### src/rtl/cacheline_burst_adapter.sv
// Cache-line to memory-burst adapter: serves 256-bit line reads and write-backs
// as four 64-bit beats on the memory bus, holding the assembled fill line for the cache.
module cacheline_burst_adapter #(
    parameter int unsigned LINE_W  = 256,
    parameter int unsigned BURST_W = 64,
    localparam int unsigned BEATS  = LINE_W / BURST_W
) (
    input  logic               clk,
    input  logic               rst,
    input  logic [LINE_W-1:0]  line_i,
    output logic [LINE_W-1:0]  line_o,
    input  logic [31:0]        address_i,
    input  logic               read_i,
    input  logic               write_i,
    output logic               resp_o,
    input  logic [BURST_W-1:0] burst_i,
    output logic [BURST_W-1:0] burst_o,
    output logic [31:0]        address_o,
    output logic               read_o,
    output logic               write_o,
    input  logic               resp_i
);

    localparam int unsigned CNT_W = $clog2(BEATS);

    typedef enum logic [2:0] {
        StIdle,
        StRdBurst,
        StRdDone,
        StWrBurst,
        StWrDone
    } state_t;

    state_t             state_q, state_d;
    logic [CNT_W-1:0]   count_q;
    logic [LINE_W-1:0]  buffer_q;
    logic               last_beat;

    // The line is always 32-byte aligned, so the low address bits are never used.
    logic unused_addr_bits;
    assign unused_addr_bits = ^address_i[4:0];

    assign last_beat = (count_q == CNT_W'(BEATS - 1));

    always_ff @(posedge clk or posedge rst) begin
        if (rst) begin
            state_q <= StIdle;
        end else begin
            state_q <= state_d;
        end
    end

    always_comb begin
        state_d = state_q;
        unique case (state_q)
            StIdle: begin
                if (write_i) begin
                    state_d = StWrBurst;
                end else if (read_i) begin
                    state_d = StRdBurst;
                end
            end
            StRdBurst: if (resp_i && last_beat) state_d = StRdDone;
            StRdDone:  state_d = StIdle;
            StWrBurst: if (resp_i && last_beat) state_d = StWrDone;
            StWrDone:  state_d = StIdle;
            default:   state_d = StIdle;
        endcase
    end

    always_ff @(posedge clk or posedge rst) begin
        if (rst) begin
            count_q   <= '0;
            buffer_q  <= '0;
            line_o    <= '0;
            address_o <= '0;
            read_o    <= 1'b0;
            write_o   <= 1'b0;
        end else begin
            unique case (state_q)
                StIdle: begin
                    if (write_i || read_i) begin
                        address_o <= {address_i[31:5], 5'b0};
                        count_q   <= '0;
                        if (write_i) begin
                            buffer_q <= line_i;
                            write_o  <= 1'b1;
                        end else begin
                            read_o <= 1'b1;
                        end
                    end
                end
                StRdBurst: begin
                    if (resp_i) begin
                        line_o[count_q*BURST_W +: BURST_W] <= burst_i;
                        count_q <= count_q + 1'b1;
                        if (last_beat) read_o <= 1'b0;
                    end
                end
                StWrBurst: begin
                    if (resp_i) begin
                        count_q <= count_q + 1'b1;
                        if (last_beat) write_o <= 1'b0;
                    end
                end
                default: ;
            endcase
        end
    end

    assign resp_o  = (state_q == StRdDone) || (state_q == StWrDone);
    assign burst_o = (state_q == StWrBurst) ? buffer_q[count_q*BURST_W +: BURST_W] : '0;

endmodule

### config.mk
export PLATFORM = asap7
export DESIGN_NAME = cacheline_burst_adapter
export DESIGN_NICKNAME = d
export VERILOG_FILES = /design/src/rtl/cacheline_burst_adapter.sv
export SDC_FILE = /design/constraint.sdc
export NUM_CORES = 1
export LEC_CHECK = 0
export BUFFER_PORTS_ARGS = -buffer_cell BUFx2_ASAP7_75t_R
export CELL_PAD_IN_SITES_DETAIL_PLACEMENT = 0
export CELL_PAD_IN_SITES_GLOBAL_PLACEMENT = 1
export CORE_MARGIN = 1.5
export CORE_UTILIZATION = 40
export CORNER = BC
export DETAILED_ROUTE_END_ITERATION = 10
export GPL_ROUTABILITY_DRIVEN = 0
export PLACE_DENSITY = 0.75
export SYNTH_ARGS = -nofsm -noshare
export SYNTH_HDL_FRONTEND = slang
export SYNTH_SLANG_ARGS = --single-unit
### constraint.sdc
# times in ps, capacitances in fF
create_clock -name clk -period 1290 [get_ports clk]
set_input_delay 129 -clock clk [delete_from_list [all_inputs] [get_ports clk]]
set_output_delay 129 -clock clk [all_outputs]
set_load 2 [all_outputs]
* Word-level counts from Yosys, hierarchy flattened
Cells that the tools add are included.
** Word-level totals
- Bits in registers :: 546
** Operators by class
- Reductions and logical operators :: 15
- Eq/ne operators :: 16
- Add/sub/neg operators :: 2
- Multiplexer cells :: 18
- Shift operators :: 3
** Operators by type and width (number)
- 256-bit bitwise mux :: 1
- 64-bit by 34-bit variable shift with 256-bit output (first input constant) :: 1
- 256-bit by 9-bit indexed part select with 64-bit output :: 1
- 64-bit by 34-bit indexed part select with 256-bit output :: 1
- 64-bit two-way mux :: 1
- 8-bit negation with 34-bit output :: 1
- 2-bit != test (second input constant) :: 9
- 3-bit two-way mux :: 4
- 5-bit AND reduction :: 2
- 3-bit one-hot mux with 3 select lines :: 1
- 3-bit AND reduction :: 3
- 3-bit by 2-bit equality test with 1-bit output (second input constant) :: 2
- 1-bit two-way mux :: 6
- 2-bit nonzero test :: 3
- 2-bit two-way mux :: 2
- 1-bit one-hot mux with 2 select lines :: 2
- 2-bit one-hot mux with 2 select lines :: 1
- 2-bit AND reduction :: 2
- 3-bit by 1-bit equality test with 1-bit output (second input constant) :: 1
- 3-bit equality test (second input constant) :: 1
- 3-bit zero test :: 1
- 3-bit != test (second input constant) :: 1
- 2-bit by 1-bit adder with 2-bit output (second input constant) :: 1
- 2-bit equality test (second input constant) :: 1
- 4 further kinds :: 5

* Logic depth before layout (Yosys ltp)
Gate-level depths: netlist of the first run.
- Word-level depth :: 4
- Gate-level depth with buffers :: 8
- Mapped depth without buffers :: 4

* Least setup slack after synthesis of the first run
OpenSTA, ideal clock, no wires.
- Kind :: flip-flop to output port
- From :: reg count_q[0]
- To :: out burst_o[48]
- Path slack :: 989.7 ps
- Arrival :: 171.3 ps
- Buffers on the path :: 3
- Cell stages (with the launch flop) :: 7
- Cell sequence :: DFFASRHQNx1 > BUFx3 > BUFx2 > BUFx2 > NAND2x1 > OA211x2 > OA21x2
** On the way
- Longest elaborated chain between the ends :: 2
** Ends and longest elaborated chain
- start, declared :: RTL line 35 : logic [CNT_W-1:0] count_q;
- start signal, assigned :: RTL line 96 : count_q <= count_q + 1'b1;
- start signal, assigned :: RTL line 102 : count_q <= count_q + 1'b1;
- 256-bit by 9-bit indexed part select with 64-bit output :: RTL line 112 : assign burst_o = (state_q == StWrBurst) ? buffer_q[count_q*BURST_W +: BURST_W] : '0;
- 64-bit two-way mux :: RTL line 112
- end, declared :: RTL line 17 : output logic [BURST_W-1:0] burst_o,
No other way between the ends.

* Final worst setup path of the first run
- From :: reg state_q[1]
- To :: reg buffer_q[135]
** On the way
- Longest elaborated chain between the ends :: 2
** Ends and longest elaborated chain
- start, declared :: RTL line 34 : state_t state_q, state_d;
- start signal, assigned :: RTL line 47 : state_q <= StIdle;
- start signal, assigned :: RTL line 49 : state_q <= state_d;
- 3-bit zero test :: RTL line 80 : unique case (state_q)
- 3-bit AND reduction (no source line)
- end signal, assigned :: RTL line 86 : buffer_q <= line_i;
- end, declared :: RTL line 36 : logic [LINE_W-1:0] buffer_q;
No other way between the ends.
A chain may end at the register's enable or synchronous reset.

==> out/qor.yml, run 1 <==
status: "complete, but fails checks"
violations: "max-slew violations"
final_nets: 4059
synth_ff_type: "DFFASRHQNx1"
grt_pass1_wl_um: 15100
critPathKind: "reg2reg"
synth_top_area_share_pct: 54.6
final_cells: 4009
clk_latency_ps: 81
dr_wl_m4_um: 1660
p_leak_nw: 215
hold_depth: 1
worstHoldStart: "write_o"
end_kind: "register"
start_kind: "register"
cts_resized: 0
clock-root-buffer: "BUFx8"
reg2reg_to: "buffer_q[135]"
yosys-top-cells-area: "DFFASRHQNx1, OA21x2, AO21x1, NAND2x1, INVx1"
grt_pass1_vias: 23900
drc: 0
fp.dieW_um: 33.8
ant_nets: 0
syn_area_um2: 379
clock_path_buffers: 3
rrSetupSlack_ps: 705
cts_tree: "built"
h-tree-depth: 1
clock-skew-final_ps: 9.90
final_util_pct: 49.2
wl_per_cell_um: 2.59
ys_top_cells_by_count: "DFFASRHQNx1, INVx1, OA21x2, AO21x1, NAND2x1"
power_density_nw_per_um2: 7530
worstReg2RegStart: "state_q[1]"
cp_max_fo: 129
yosys_warnings: 1
ff2ff_path_depth: 6
cap_violations: 0
grt_max_degree: 136
post-route-min-period_ps: 585
rsz0062_at_grt: "no"
netlist_instances: 2591
drive_gt1_share_pct: 37.5
fp.dieArea_um2: 1140
ys_seq_area_share_pct: 54.6
fmax_mhz: 1710
p_switching_mw: 1.21
vias_per_cell: 6.83
hold_buffers: 0
dr_wl_m3_um: 4200
worstPathArrival_ps: 646
n_antenna_cell: 0
routed_wl_um: 10400
synth-seq-cells: 546
area_growth_pct: 21.7
relSlewSlack_pct: -2.96
hp-class: "reg2reg"
async_flop_share_pct: 100
clkSinkCount: 546
dieHeight_um: 33.8
crit_end: "buffer_q[135]"
switching_share_pct: 34.9
tightest_slew_ps: 329
post-synth-top-count-cell: "DFFASRHQNx1"
internal_power_mw: 2.26
overflow: 0
crit_start: "state_q[1]"
pin_count: 712
slew_viol_final: 18
yosysTopAreaCell: "DFFASRHQNx1"
grtUsageTotal_pct: 10.5
pwr-share-seq_pct: 37.3
finalHoldViolations: 0
ys_types: 26
setup_viol: 0
fp-row-count: 113
core-area_um2: 937
drtPass1Iterations: 4
first_iter_violations: 609
fin_crit_sh_pct: 45.4
synth.avg_cell_area_um2: 0.146
final.setup.tns_ps: 0
start_util_pct: 40.4
vias: 27400
cp_data_required_time_ps: 1351
pwr-share-comb_pct: 48.3
vdd_drop_max_mv: 2.25
cts_made_buffers: 30
dp_cells: 3951
io_buffers: 701
post-cts-setup-buffers: 0
clkSlewWorstSetupHoldPaths_ps: 14
clock_power_share_pct: 14.4
hpwlAfterDp_um: 7240
wl_m2_um: 3820
-- worst max-delay path: stages (launching register included) --
cell,delay [ps]
DFFASRHQNx1,66
AND3x4,57
NAND2x2,95
BUFx6f,55
BUFx6f,54
NAND2x1,33
OA21x2,20
-- power by group through the flow --
stage | clock (mW) | combinational, mW | sequential [mW]
after global routing | 0.525 | 1.76 | 1.31
after CTS | 0.508 | 1.68 | 1.30
after detailed placement | 0 | 1.67 | 1.31
after floorplan | 0 | 1.31 | 1.34
after global placement | 0 | 1.67 | 1.31
final | 0.500 | 1.68 | 1.30
-- stage by stage --
stage / hold slack [ps] / worst slack [ps] / instance area (um2) / total power [mW]
after floorplan: 38.2 / 109 / 403 / 2.65
after global placement: 40.1 / 747 / 447 / 2.98
after detailed placement: 40.2 / 735 / 447 / 2.98
after CTS: 40.4 / 748 / 461 / 3.48
after global routing: 41.9 / 711 / 461 / 3.60
final: 39.7 / 705 / 461 / 3.47
-- how the worst min path moves through the flow --
stage	endpoint
6_report	write_o
5_1_grt	write_o
4_1_cts	write_o
3_5_place_dp	write_o
3_3_place_gp	write_o
2_1_floorplan	write_o
-- sequential cells by signal, indices dropped and copies added, names as in the netlist --
signal	cells
address_o	27
write_o	1
count_q	2
buffer_q	256
read_o	1
line_o	256
state_q	3
-- cell type report --
class | count | area (um2)
tie cells | 551 | 24.1
flip-flops and latches | 546 | 207
inverters | 421 | 18.5
well taps | 283 | 8.25
fillers | 5158 | 476
clock inverters | 16 | 2.10
repair buffers | 723 | 54.3
clock buffers | 40 | 11.3
multi-input cells | 1429 | 136
-- layout by cell type (no fill, tap or decap), types with 2 or more instances in the layout --
master          n
BUFx2         702
DFFASRHQNx1   546
TIEHIx1       546
INVx1         419
OA21x2        413
AO21x1        349
NAND2x1       324
NOR2x1        130
OA211x2       128
AND2x2         65
BUFx16f        30
BUFx6f         13
INVx4           7
BUFx3           7
BUFx12          6
INVx3           5
TIELOx1         5
BUFx8           5
AND4x1          3
AND3x1          3
OR2x2           2
AO32x1          2
AND5x2          2
INVx5           2
CKINVDCx5p33    2
-- metal layers --
metal	global-route usage, %	vias up	part of all wire, %
M3	17.6	1882	40
M1	-	9899	-
M7	0	-	0
M2	24.8	15100	37
M5	4.16	2	6.8
M6	0	0	0
M4	6.14	444	16
-- cells by family (layout without fill, tap and decap cells) --
| group | count (synthesis) | in the layout | synth area share, % |
|---|---|---|---|
| flip-flops | 546 | 546 | 54.6 |
| AND/OR/NAND/NOR | 534 | 534 | 12.5 |
| other | 2 | 551 | 0.0231 |
| XOR/XNOR | 1 | 1 | 0.0423 |
| buffers and inverters | 614 | 1200 | 9.61 |
| AO/OA/AOI/OAI | 894 | 894 | 23.2 |
No activity file was read; power rests on OpenSTA's default activity.
==> run 2, diff against run 1 <==
--- a/config.mk
+++ b/config.mk
@@ -5,6 +5,7 @@
 export SDC_FILE = /design/constraint.sdc
 export NUM_CORES = 1
 export LEC_CHECK = 0
+export ABC_AREA = 1
 export BUFFER_PORTS_ARGS = -buffer_cell BUFx2_ASAP7_75t_R
 export CELL_PAD_IN_SITES_DETAIL_PLACEMENT = 0
 export CELL_PAD_IN_SITES_GLOBAL_PLACEMENT = 1
@@ -13,7 +14,7 @@
 export CORNER = BC
 export DETAILED_ROUTE_END_ITERATION = 10
 export GPL_ROUTABILITY_DRIVEN = 0
-export PLACE_DENSITY = 0.75
+export PLACE_DENSITY = 0.73
 export SYNTH_ARGS = -nofsm -noshare
 export SYNTH_HDL_FRONTEND = slang
 export SYNTH_SLANG_ARGS = --single-unit
==> constraint.sdc (replaced) <==
# times in ps, capacitances in fF
create_clock -name clk -period 560 [get_ports clk]
set_input_delay 56 -clock clk [delete_from_list [all_inputs] [get_ports clk]]
set_output_delay 56 -clock clk [all_outputs]
set_load 2 [all_outputs]
==> run 2 against run 1 <==
- the flow now finishes without violations
- sequential cell count unchanged
- critical path depth down 1
- power up 130%
- hold slack worse by 34 ps
- first-iteration DRC count down 22%
- register-to-register slack worse by 490 ps
- critical path type is now reg2out
==> out/qor.yml, run 2 <==
preCtsSetupSlack_ps: 226
pin_count: 712
routed_wl_um: 11400
yosysTopAreaCell: "DFFASRHQNx1"
vias: 32100
timing.critical_path.cells: "INVx1 > NAND2x2 > BUFx6f > AOI21x1 > BUFx2"
core-area_um2: 1040
io_buffers: 701
slew_viol_final: 0
slowest_stage: "NAND2x2"
fp-row-count: 119
vdd_drop_max_mv: 8.19
final_cell_mix: "BUFx2, INVx1, DFFASRHQNx1, TIEHIx1, NAND2x1"
cap_violations: 0
overflow: 0
end_kind: "primary output"
setup_viol: 0
final.setup.tns_ps: 0
n_antenna_cell: 0
cp.depth: 5
drive_gt1_share_pct: 31.9
ys_seq_area_share_pct: 49.2
post-route-min-period_ps: 415
synth.avg_cell_area_um2: 0.150
ff2ff_path_depth: 6
clkSlewWorstSetupHoldPaths_ps: 16
final_nets: 4938
fin_crit_sh_pct: 74.1
p_leak_nw: 256
netlist_instances: 2808
multiInputGateArea_um2: 172
wl_per_cell_um: 2.33
syn_area_um2: 421
grt_max_degree: 153
cp_data_required_time_ps: 504
worstPathArrival_ps: 359
hpwlAfterDp_um: 8090
rsz0062_at_grt: "no"
hold_depth: 3
start_util_pct: 40.4
status: "completed"
seq_area_um2: 207
post-synth-top-count-cell: "INVx1"
clock_path_buffers: 3
clk_latency_ps: 80
synth_ff_type: "DFFASRHQNx1"
cts_resized: 0
finalHoldViolations: 0
post-cts-setup-buffers: 0
path_buf_inv: 3
ys_top_cells_by_count: "INVx1, DFFASRHQNx1, NAND2x1, OAI21x1, NAND3x1"
yosys_warnings: 1
dieHeight_um: 35.4
clock-root-buffer: "BUFx8"
yosys-top-cells-area: "DFFASRHQNx1, OAI21x1, NAND2x1, NAND3x1, INVx1"
synth-seq-cells: 546
fp.dieArea_um2: 1260
power_density_nw_per_um2: 14600
hp-class: "in2reg"
ant_nets: 0
ys_types: 24
path_delay_family: "buffers and inverters"
async_flop_share_pct: 100
grt_pass1_wl_um: 17100
critPathKind: "reg2out"
drc: 0
first_iter_violations: 473
top_regs: "buffer_q (256), line_o (256), address_o (27)"
fp.dieW_um: 35.4
cts_tree: "built"
cts_made_buffers: 30
clkSinkCount: 546
cpPeakStageDelay_ps: 76
drtPass1Iterations: 4
relSlewSlack_pct: 25.4
synth_top_area_share_pct: 49.2
start_kind: "register"
mostFrequentLayoutCell: "BUFx2"
cp_max_fo: 30
grt_pass1_vias: 28600
grtUsageTotal_pct: 10.7
clock-skew-final_ps: 9.95
nFillCells: 5650
area_growth_pct: 31.6
tightest_slew_ps: 239
fmax_mhz: 2410
vias_per_cell: 6.54
h-tree-depth: 1
fin_ws_ps: 145
==> run 2: cell types whose count changed after synthesis, sizes merged, moves of 3 or more <==
| cell | change |
|---|---|
| OAI21 | +517 |
| OA21 | -413 |
| AO21 | -349 |
| NAND2 | +198 |
| NAND3 | +197 |
| INV | +132 |
| AOI22 | +128 |
| OA211 | -128 |
| AOI21 | +93 |
| NOR2 | -88 |
| AND2 | -65 |
| BUF | +8 |
| AND3 | -3 |
| AND4 | -3 |
==> run 2: power breakdown <==
part | total [mW] | internal [mW] | switching (mW) | leakage, nW
Combinational | 4.00 | 1.42 | 2.58 | 181
Clock | 1.16 | 0.614 | 0.544 | 12.4
Sequential | 2.93 | 2.47 | 0.464 | 62.6
==> run 2: final timing paths <==
kind	from	to	slack, ps
max	state_q[1]	burst_o[5]	145
min	resp_i	state_q[2]	6
max reg2reg	count_q[0]	line_o[230]	216
min reg2reg	buffer_q[43]	buffer_q[43]	38
max in group asynchronous	rst	line_o[115]	341
min in group asynchronous	rst	buffer_q[134]	6
==> run 2: layout make-up <==
class	count	share of cell area, %
flip-flops and latches	546	37.4
clock inverters	10	0.176
clock buffers	45	2.16
repair buffers	1393	18.9
well taps	298	1.57
multi-input cells	1506	31.1
inverters	553	4.41
tie cells	551	4.35
==> run 2: metal layers <==
layer	up-vias	track usage, %	wire length [um]
M4	379	4.40	1510
M5	6	2.67	493
M2	17900	26.2	4390
M6	2	0	7
M3	2059	19.5	5030
M7	-	0	0
M1	11700	-	-
==> run 2: kinds of logic after synthesis <==
| family | Yosys count | synth area share [%] |
|---|---|---|
| buf+inv | 754 | 9.97 |
| xor+xnor | 1 | 0.0381 |
| flops | 546 | 49.2 |
| simple gates | 765 | 19.4 |
| other cells | 2 | 0.0208 |
| compound gates | 740 | 21.4 |
==> run 2: stage by stage <==
stage | cells | utilization (%) | power (mW) | hold slack (ps) | instance area, um2
floorplan | 3357 | - | 5.99 | 36.9 | 445
global placement | 4211 | 47.5 | 6.87 | 37.7 | 494
detailed placement | 4211 | 47.5 | 6.89 | 38.0 | 494
CTS | 4893 | 53.1 | 8.13 | 0.0179 | 553
global route | 4902 | 53.2 | 8.41 | 0.0120 | 554
finish | 4902 | 53.2 | 8.09 | 5.71 | 554
==> run 2: worst min-delay path: stages <==
cell,delay [ps]
BUFx2,18
INVx1,12
AOI211x1,10
==> run 2: what timing repair did <==
| item | CTS | global route |
|---|---|---|
| hold buffers | 627 | 7 |
| endpoints found under the setup margin | 0 | 0 |
| hold endpoints to repair | 541 | 14 |
